==> src/rtl/riscv_pkg.sv <==
// ============================================================================
//  Module      : riscv_pkg
//  Description : Shared core constants: datapath width, canonical NOP and
//                the default instruction fetch queue depth.
//  Revision    : 1.0 - initial release
// ============================================================================
`default_nettype none

package riscv_pkg;

   localparam int          XLEN              = 32;
   // addi x0, x0, 0
   localparam logic [31:0] NOP_INSTR         = 32'h0000_0013;
   localparam int          FETCH_QUEUE_DEPTH = 4;

endpackage : riscv_pkg

`default_nettype wire

==> src/rtl/instr_fetch_queue.sv <==
// ============================================================================
//  Module      : instr_fetch_queue
//  Description : Circular FIFO of {pc, instruction} pairs between fetch and
//                decode, with full back-pressure, redirect flush and NOP fill.
//  Revision    : 1.0 - initial release
// ============================================================================
`default_nettype none

module instr_fetch_queue #(
   parameter int DEPTH = riscv_pkg::FETCH_QUEUE_DEPTH,
   parameter int XLEN  = riscv_pkg::XLEN
) (
   input  logic                     clk,
   input  logic                     rst,
   input  logic                     push,
   input  logic [XLEN-1:0]          push_pc,
   input  logic [XLEN-1:0]          push_instr,
   output logic                     fetch_en,
   input  logic                     pop,
   output logic                     out_valid,
   output logic [XLEN-1:0]          out_pc,
   output logic [XLEN-1:0]          out_instr,
   input  logic                     flush,
   output logic [$clog2(DEPTH):0]   count,
   output logic                     overflow
);

   import riscv_pkg::*;

   localparam int                 c_PTR_W = $clog2(DEPTH);
   localparam int                 c_CNT_W = c_PTR_W + 1;
   localparam logic [c_CNT_W-1:0] c_FULL  = c_CNT_W'(DEPTH);
   localparam logic [c_PTR_W-1:0] c_PTR_1 = c_PTR_W'(1);
   localparam logic [c_CNT_W-1:0] c_CNT_1 = c_CNT_W'(1);

   logic [XLEN-1:0]    r_mem_pc    [DEPTH];
   logic [XLEN-1:0]    r_mem_instr [DEPTH];
   logic [c_PTR_W-1:0] r_head;
   logic [c_PTR_W-1:0] r_tail;
   logic [c_CNT_W-1:0] r_count;
   logic               r_overflow;

   logic               w_full;
   logic               w_empty;
   logic               w_push_ok;
   logic               w_pop_ok;
   logic               w_clear;

   // Full/empty use the pre-edge count, so push-while-full is rejected even
   // when a pop frees a slot in the same cycle, and there is no bypass path.
   assign w_full    = (r_count == c_FULL);
   assign w_empty   = (r_count == '0);
   assign w_push_ok = push && !w_full;
   assign w_pop_ok  = pop && !w_empty;
   assign w_clear   = rst || flush;

   always_ff @(posedge clk) begin
      if (w_clear) begin
         r_head     <= '0;
         r_tail     <= '0;
         r_count    <= '0;
         r_overflow <= 1'b0;
      end else begin
         if (w_push_ok) begin
            r_tail <= r_tail + c_PTR_1;
         end
         if (w_pop_ok) begin
            r_head <= r_head + c_PTR_1;
         end
         case ({w_push_ok, w_pop_ok})
            2'b10:   r_count <= r_count + c_CNT_1;
            2'b01:   r_count <= r_count - c_CNT_1;
            default: r_count <= r_count;
         endcase
         if (push && w_full) begin
            r_overflow <= 1'b1;
         end
      end
   end

   // Storage is deliberately not reset; entries are only read through head.
   always_ff @(posedge clk) begin
      if (!w_clear && w_push_ok) begin
         r_mem_pc[r_tail]    <= push_pc;
         r_mem_instr[r_tail] <= push_instr;
      end
   end

   always_comb begin
      out_valid = !w_empty;
      out_pc    = '0;
      out_instr = XLEN'(NOP_INSTR);
      if (!w_empty) begin
         out_pc    = r_mem_pc[r_head];
         out_instr = r_mem_instr[r_head];
      end
   end

   assign fetch_en = !rst && !w_full;
   assign count    = r_count;
   assign overflow = r_overflow;

endmodule : instr_fetch_queue

`default_nettype wire

==> config.mk <==
export PLATFORM = asap7
export DESIGN_NAME = instr_fetch_queue
export DESIGN_NICKNAME = d
export VERILOG_FILES = /design/src/rtl/riscv_pkg.sv /design/src/rtl/instr_fetch_queue.sv
export SDC_FILE = /design/constraint.sdc
export NUM_CORES = 1
export LEC_CHECK = 0
export BUFFER_PORTS_ARGS = -buffer_cell BUFx2_ASAP7_75t_R
export CORE_MARGIN = 0.75
export CORE_UTILIZATION = 60
export CORNER = TC
export CTS_BUF_LIST = BUFx4_ASAP7_75t_R BUFx8_ASAP7_75t_R
export DETAILED_ROUTE_END_ITERATION = 10
export PLACE_DENSITY = 0.82
export SYNTH_ARGS = -nofsm -noshare
export SYNTH_HDL_FRONTEND = slang
export SYNTH_SLANG_ARGS = --single-unit
==> constraint.sdc <==
# times in ps, capacitances in fF
create_clock -name clk -period 290 [get_ports clk]
set_clock_uncertainty 20 [all_clocks]
set_input_delay 14.5 -clock clk [delete_from_list [all_inputs] [get_ports clk]]
set_output_delay 14.5 -clock clk [all_outputs]
set_load 3 [all_outputs]
==> metrics.md, run 1 <==
| Metric | Value |
|---|---|
| Cells after Synth | `1,406` |
| Data required time at the worst endpoint | `256 ps` |
| Arrival time of the worst setup path | `353 ps` |
| Sequential area share after synthesis | `a little over two fifths` |
| Slew margin rel. | `55.7%` |
| DP HPWL | `between 2000 and 2500 um` |
| Synth area leader | `DFFHQNx1` |
| Synthesized area | `185 um2` |
| CP cell instances | `BUFx12f -> BUFx16f -> NAND2x1 -> OA211x2 -> OA21x2 -> BUFx2` |
| CTS max path bufs | `3` |
| Synthesis warning total | `1` |
| Max incr delay on CP | `78 ps` |
| Antenna diodes | `0` |
| CP top delay family | `flip-flops` |
| Top cell type's share of synthesized area | `41.9%` |
| Most frequent cells in the layout | `BUFx2 (494), DFFHQNx1 (264), AOI21x1 (192)` |
| Core Rows | `64` |
| Fillcell total | `1,137` |
| Power Density | `12,700 nW/um2` |
| Worst-Margin Slew | `142 ps` |
| Number of synthesized register bits | `266` |
| Area growth from synthesis to layout | `32.3%` |
| # DRC | `0` |
| WP buf/inv | `3` |
| Share of cells above drive strength 1 | `51.5%` |
| Vias/cell | `7.41` |
| Area of the multi-input gates | `90.2 um2` |
| GRT Total Usage | `a little over an eighth` |
| Status | `finished with violations` |
| VDD IR max | `~4300 uV` |
| RSZ-0062 raised after global routing | `yes` |
| Failing checks | `negative setup slack` |
| First-pass GRT wire length | `6610 um` |
| WL/cell | `around 2.3 um` |
| Worst R2R Path Depth | `9` |
| Largest net degree at the start of global routing | `78` |
| Core footprint | `303 um2` |
| Setup ws final | `-97.9 ps` |
| DRT Pass-1 Iters | `4` |
| Sink Count | `266` |
| CTS Root Cell | `BUFx4` |
| Max Cap Violations | `0` |
| Die X | `between 15 and 20 um` |
| CP max-delay cell | `DFFHQNx3` |
| Vias in the first global route | `roughly 14k` |
| I/O Buffers | `138` |
| Worst Hold End | `r_mem_pc[1][27]` |
| Htree depth | `1` |
| Final Hold Viols | `0` |
| Internal reg-to-reg setup slack | `-21 ps` |
| Min-delay src | `push_pc[27]` |
| Placed cells | `1,589` |
| GPL Wtd Cong | `0.542` |
| I/O pin count | `139` |
| Synth cell types | `26` |
| Reg-to-reg critical path startpoint | `count[2]` |
| Height of the chip | `between 15 and 20 um` |
| FF/Latch Area | `around 78 um2` |
| Non-filler cells, final | `2,106` |
| Final nets | `between 2k and 2.5k` |
| Drt first-iter violations | `404` |
| Max Fclk | `2580 MHz` |
| Synth Net Count | `1,475` |
| Final WL | `between 4000 and 5000 um` |
| Worst-Skew Late Latency | `104 ps` |
| Setup CP Type | `flip-flop to primary output` |
| Startpoint types | `flip-flop` |
| Mean Syn Cell Area | `0.132 um2` |
| Static leakage | `about 250 nW` |
| Final core utilization | `80.7%` |
| Number of buffers created by CTS | `31` |
| DIE AREA | `approximately 360 um2` |
| DR vias | `roughly 16k` |
| Final ANT Viol Nets | `0` |
| Period Utilization, post-route | `134%` |
| Crit-path max FO | `28` |
| Hold depth | `7` |
| Clock transition at path regs | `17 ps` |
| CTS tree | `done` |
| Commonest non-fill, non-tap cell in the layout | `BUFx2` |
| Worst hold path class | `input pin to flip-flop` |
| Reg-to-reg endpoint | `r_mem_instr[3][29]` |
| Remaining global-route overflow | `0` |
| CP Capture Type | `primary output` |
| Initial Util | `61.0%` |
| Place WS | `~16 ps` |
| Endpoints failing setup | `195` |
| Fin crit period | `roughly 390 ps` |
| Fin. max-slew vios | `0` |
| Top cells by area, synth | `DFFHQNx1 (42%), AOI21x1 (12%), OA211x2 (8.3%), AO21x1 (7.7%), NAND2x1 (6.1%)` |
==> tightest hold or removal path, delay by kind of cell <==
kind | cells | cell delay, ps
AO/OA/AOI/OAI | 1 | 21
buffers and inverters | 6 | 104
==> per-layer routing <==
metal  GRT usage [%]  vias to the layer above  wire length [um]
M7                 0                        -                 0
M1                 -                     5874                 -
M5              2.86                        0               150
M6                 0                        0                 0
M3              29.7                     1286              2500
M4              2.47                      178               606
M2              31.1                     8273              1550
==> final cells by class <==
| type | count | share of cell area, % |
|---|---|---|
| Clock buffer | 49 | 3.06 |
| Multi-Input combinational cell | 878 | 36.8 |
| Sequential cell | 266 | 31.7 |
| Inverter | 139 | 2.53 |
| Tap cell | 128 | 1.52 |
| Clock inverter | 9 | 0.232 |
| Timing Repair Buffer | 637 | 24.1 |
==> state kept, by name, summed over array words and instances, names as in the netlist, named ones only <==
signal,flops
r_mem_instr,128
r_tail,2
count,3
r_mem_pc,128
r_head,2
overflow,1
==> per-stage QoR <==
stage	instance area (um2)	setup TNS (ps)	total power, mW	hold slack, ps
finish	245	-6849	3.11	1.97
global route	245	-7723	3.18	-0.104
floorplan	185	0	2.03	-9.81
CTS	230	-4886	3.04	-81.3
global placement	193	0	2.09	16.1
detailed placement	193	0	2.11	15.9
==> synth_stat cells, drive strengths merged <==
| cell type | count |
|---|---|
| AOI211 | 1 |
| DFFHQN | 266 |
| NOR3 | 1 |
| XOR2 | 1 |
| INV | 139 |
| NOR2 | 68 |
| OR3 | 8 |
| AND2 | 9 |
| OAI21 | 3 |
| AOI22 | 1 |
| OA211 | 131 |
| BUF | 125 |
| AND3 | 6 |
| AOI21 | 192 |
| NAND2 | 131 |
| OR4 | 1 |
| OA21 | 64 |
| AO21 | 259 |
==> cells by family (layout without fill, tap and decap cells) <==
kind of cell           count (synthesis)  after routing  share of synthesized area, %
AO/OA/AOI/OAI                        651            651                          37.3
flip-flops                           266            266                          41.9
buffers and inverters                264            834                          9.94
AND/OR/NAND/NOR                      224            226                          10.8
XOR/XNOR                               1              1                        0.0867
==> worst max path at each step <==
stage	startpoint	cells past startpoint	end	slack, ps
2_1_floorplan	count[1]	6	r_mem_instr[3][0]	27
3_3_place_gp	flip-flop	5	out_instr[28]	19
3_5_place_dp	r_tail[1]	5	r_mem_pc[3][29]	16
4_1_cts	flip-flop	5	out_instr[1]	-85
5_1_grt	flip-flop	6	out_pc[4]	-103
6_report	flip-flop	6	out_pc[29]	-98
==> power breakdown <==
part           internal [mW]  total [mW]  switching (mW)
clock network          0.493       0.891           0.398
logic                  0.423       0.693           0.271
registers               1.37        1.52           0.154
==> repair_timing <==
action / CTS / global route
endpoints found under the hold margin: 266 / 70
setup buffers: 7 / 26
pin swaps: 13 / 18
endpoints found under the setup margin: 66 / 163
hold buffers: 333 / 71
cloned: 5 / 20
resized for setup: 80 / 108
Note: power is estimated with default switching activity, not from simulation.
==> run 2, diff against run 1 <==
--- a/config.mk
+++ b/config.mk
@@ -12,6 +12,7 @@
 export CTS_BUF_LIST = BUFx4_ASAP7_75t_R BUFx8_ASAP7_75t_R
 export DETAILED_ROUTE_END_ITERATION = 10
 export PLACE_DENSITY = 0.82
+export REMOVE_ABC_BUFFERS = 1
 export SYNTH_ARGS = -nofsm -noshare
 export SYNTH_HDL_FRONTEND = slang
 export SYNTH_SLANG_ARGS = --single-unit
==> metrics.md, run 2 (synthesized netlist as in run 1, its figures left out) <==
| Metric | Value |
|---|---|
| Status | `finished with violations` |
| Failing checks | `negative setup slack` |
| Slew margin rel. | `48.8% (-6.9 points)` |
| Vias in the first global route | `14.0k (+2.8%)` |
| I/O Buffers | `138 (unchanged)` |
| Finished Cell Area | `240 um2 (-1.9%)` |
| Hold_ws | `2.33 ps (+0.365 ps)` |
| Max Cap Violations | `0 (unchanged)` |
| CTS Root Cell | `BUFx4` |
| Commonest non-fill, non-tap cell in the layout | `BUFx2` |
| Flop pwr share | `49.0% (about the same)` |
| DRT Pass-1 Iters | `4 (unchanged)` |
| Setup CP Type | `flip-flop to primary output` |
| Crit-path max FO | `24 (-14%)` |
| Worst-Margin Slew | `164 ps (+22.1 ps)` |
| Worst R2R Path Depth | `6 (-3)` |
| CTS tree | `done` |
| WL/cell | `2.19 um (-4.0%)` |
| Cell mode on critical path | `BUFx12f` |
| CP max-delay cell | `DFFHQNx3` |
| Initial Util | `61.0% (unchanged)` |
| DIE AREA | `363 um2 (unchanged)` |
| Logic gate share of total power | `22.0% (-0.3 points)` |
| Worst Hold End | `r_mem_instr[0][24]` |
| Int Pwr | `2.31 mW (+0.99%)` |
| Power Density | `13,000 nW/um2 (+2.2%)` |
| Share of cells above drive strength 1 | `51.3% (-0.23 points)` |
| Setup_tns | `-5035 ps (+1814 ps)` |
| RSZ-0062 raised after global routing | `yes` |
| Total power | `3.12 mW (+0.28%)` |
| Number of buffers created by CTS | `31 (unchanged)` |
| Reg-to-reg critical path startpoint | `count[2]` |
| Die X | `19.1 um (unchanged)` |
| Final Hold Viols | `0 (unchanged)` |
| First-pass GRT wire length | `6860 um (+3.8%)` |
| Clock transition at path regs | `16 ps (about the same)` |
| Vias/cell | `7.31 (-1.4%)` |
| Sw Pwr | `0.809 mW (-1.7%)` |
| Endpoints failing setup | `73 (-63%)` |
| Drt first-iter violations | `294 (-27%)` |
| Clk network pwr share | `29.0% (+0.3 points)` |
| Antenna diodes | `0 (unchanged)` |
| CP Capture Type | `primary output` |
| # DRC | `0 (unchanged)` |
| Static leakage | `241 nW (-5.1%)` |
| Setup ws final | `-90.4 ps (+7.57 ps)` |
| Worst-Skew Late Latency | `103 ps (-2 ps)` |
| Area growth from synthesis to layout | `29.8%` |
| Reg-to-reg endpoint | `r_mem_instr[2][2]` |
| GRT Total Usage | `14.3% (+0.63 points)` |
| DR vias | `15.2k (-2.7%)` |
| Max Fclk | `2630 MHz (+2.0%)` |
| Fin. max-slew vios | `0 (unchanged)` |
| Htree depth | `1 (unchanged)` |
| Worst hold path class | `input pin to flip-flop` |
| GPL Wtd Cong | `0.540 (-0.50%)` |
| CTS max path bufs | `3 (unchanged)` |
| Min-delay src | `push_instr[24]` |
| Startpoint types | `flip-flop` |
| Final nets | `1,995 (-1.3%)` |
| Remaining global-route overflow | `0 (unchanged)` |
| Most frequent cells in the layout | `BUFx2 (485), DFFHQNx1 (264), AOI21x1 (192)` |
| Hold depth | `7 (unchanged)` |
| Final WL | `4560 um (-5.2%)` |
| Core footprint | `303 um2 (unchanged)` |
| Sink Count | `266 (unchanged)` |
| Max incr delay on CP | `80 ps (+2 ps)` |
| CP cell instances | `BUFx12f -> BUFx12f -> NAND2x1 -> OA211x2 -> OA21x2 -> BUFx6f` |
| Core Rows | `64 (unchanged)` |
| Period Utilization, post-route | `131% (-2.6 points)` |
| Placed cell area | `193 um2 (+0.15%)` |
| Internal reg-to-reg setup slack | `-5 ps (+16 ps)` |
| Arrival time of the worst setup path | `346 ps (-8 ps)` |
| Net Sw Frac | `26.0% (-0.52 points)` |
| VDD IR max | `3900 uV (-9.7%)` |
| Data required time at the worst endpoint | `256 ps (about the same)` |
| Final ANT Viol Nets | `0 (unchanged)` |
| Largest net degree at the start of global routing | `59 (-24%)` |
| Fin crit period | `380 ps (-7.57 ps)` |
| I/O pin count | `139 (unchanged)` |
| Height of the chip | `19.1 um (unchanged)` |
| DP HPWL | `2250 um (+3.2%)` |
-- run 2: changes by cell type in the layout (fill, tap and decap cells not counted), moves of 4 or more --
cell / previous run / this run
BUFx6f: 58 / 65
NAND2x1: 120 / 115
BUFx3: 44 / 39
BUFx12f: 21 / 11
NOR2x2: 2 / 6
NAND2x2: 11 / 16
NOR2x1: 66 / 62
BUFx2: 494 / 485
-- run 2: worst max path at each step --
stage,start,to,cells after the start
after floorplan,flip-flop,out_instr[10],2
after global placement,flip-flop,out_instr[12],4
after detailed placement,flip-flop,out_pc[25],4
after CTS,flip-flop,out_pc[29],6
after global routing,flip-flop,out_pc[29],5
final,flip-flop,out_pc[23],6
-- run 2: worst max-delay path: cells and delay by family, from the launching register on --
family | cells | cell delay [ps]
AO/OA/AOI/OAI | 2 | 56
flip-flops | 1 | 80
buffers and inverters | 3 | 76
AND/OR/NAND/NOR | 1 | 18
-- run 2: final cells by class --
cell class / count / area [um2]
Multi-Input combinational cell: 876 / 90.4
Sequential cell: 266 / 77.6
Fill cell: 1166 / 63.0
Timing Repair Buffer: 612 / 54.2
Clock buffer: 54 / 7.99
Inverter: 139 / 6.20
Tap cell: 128 / 3.73
Clock inverter: 3 / 0.190
-- run 2: power groups by stage --
stage	clock network [mW]	logic [mW]	registers, mW
after detailed placement	0	0.558	1.55
after global routing	0.930	0.716	1.54
after CTS	0.895	0.653	1.52
final	0.903	0.687	1.53
after global placement	0	0.548	1.55
after floorplan	0	0.476	1.54
-- run 2: what timing repair did --
action	in CTS	in global routing
hold buffers	335	64
setup buffers	11	5
hold endpoints to repair	265	59
setup endpoints to repair	65	123
gates cloned	8	4
pin swaps	30	5
gates resized for setup	121	30
-- run 2: layer usage --
layer	wire length, um	GRT usage [%]	vias to the layer above
M3	2460	32.7	1143
M7	0	0	-
M1	-	-	5817
M4	520	2.68	155
M6	0	0	0
M5	129	2.60	0
M2	1440	30.9	8075
-- run 2: per-stage QoR --
| step | setup WS (ps) | std cells | utilization [%] |
|---|---|---|---|
| finish | -90.4 | 2078 | 79.2 |
| global route | -94.7 | 2078 | 79.2 |
| CTS | -82.3 | 2006 | 77.0 |
| detailed placement | 13.3 | 1595 | 63.7 |
| global placement | 16.8 | 1595 | 63.7 |
| floorplan | -758 | 1281 | - |
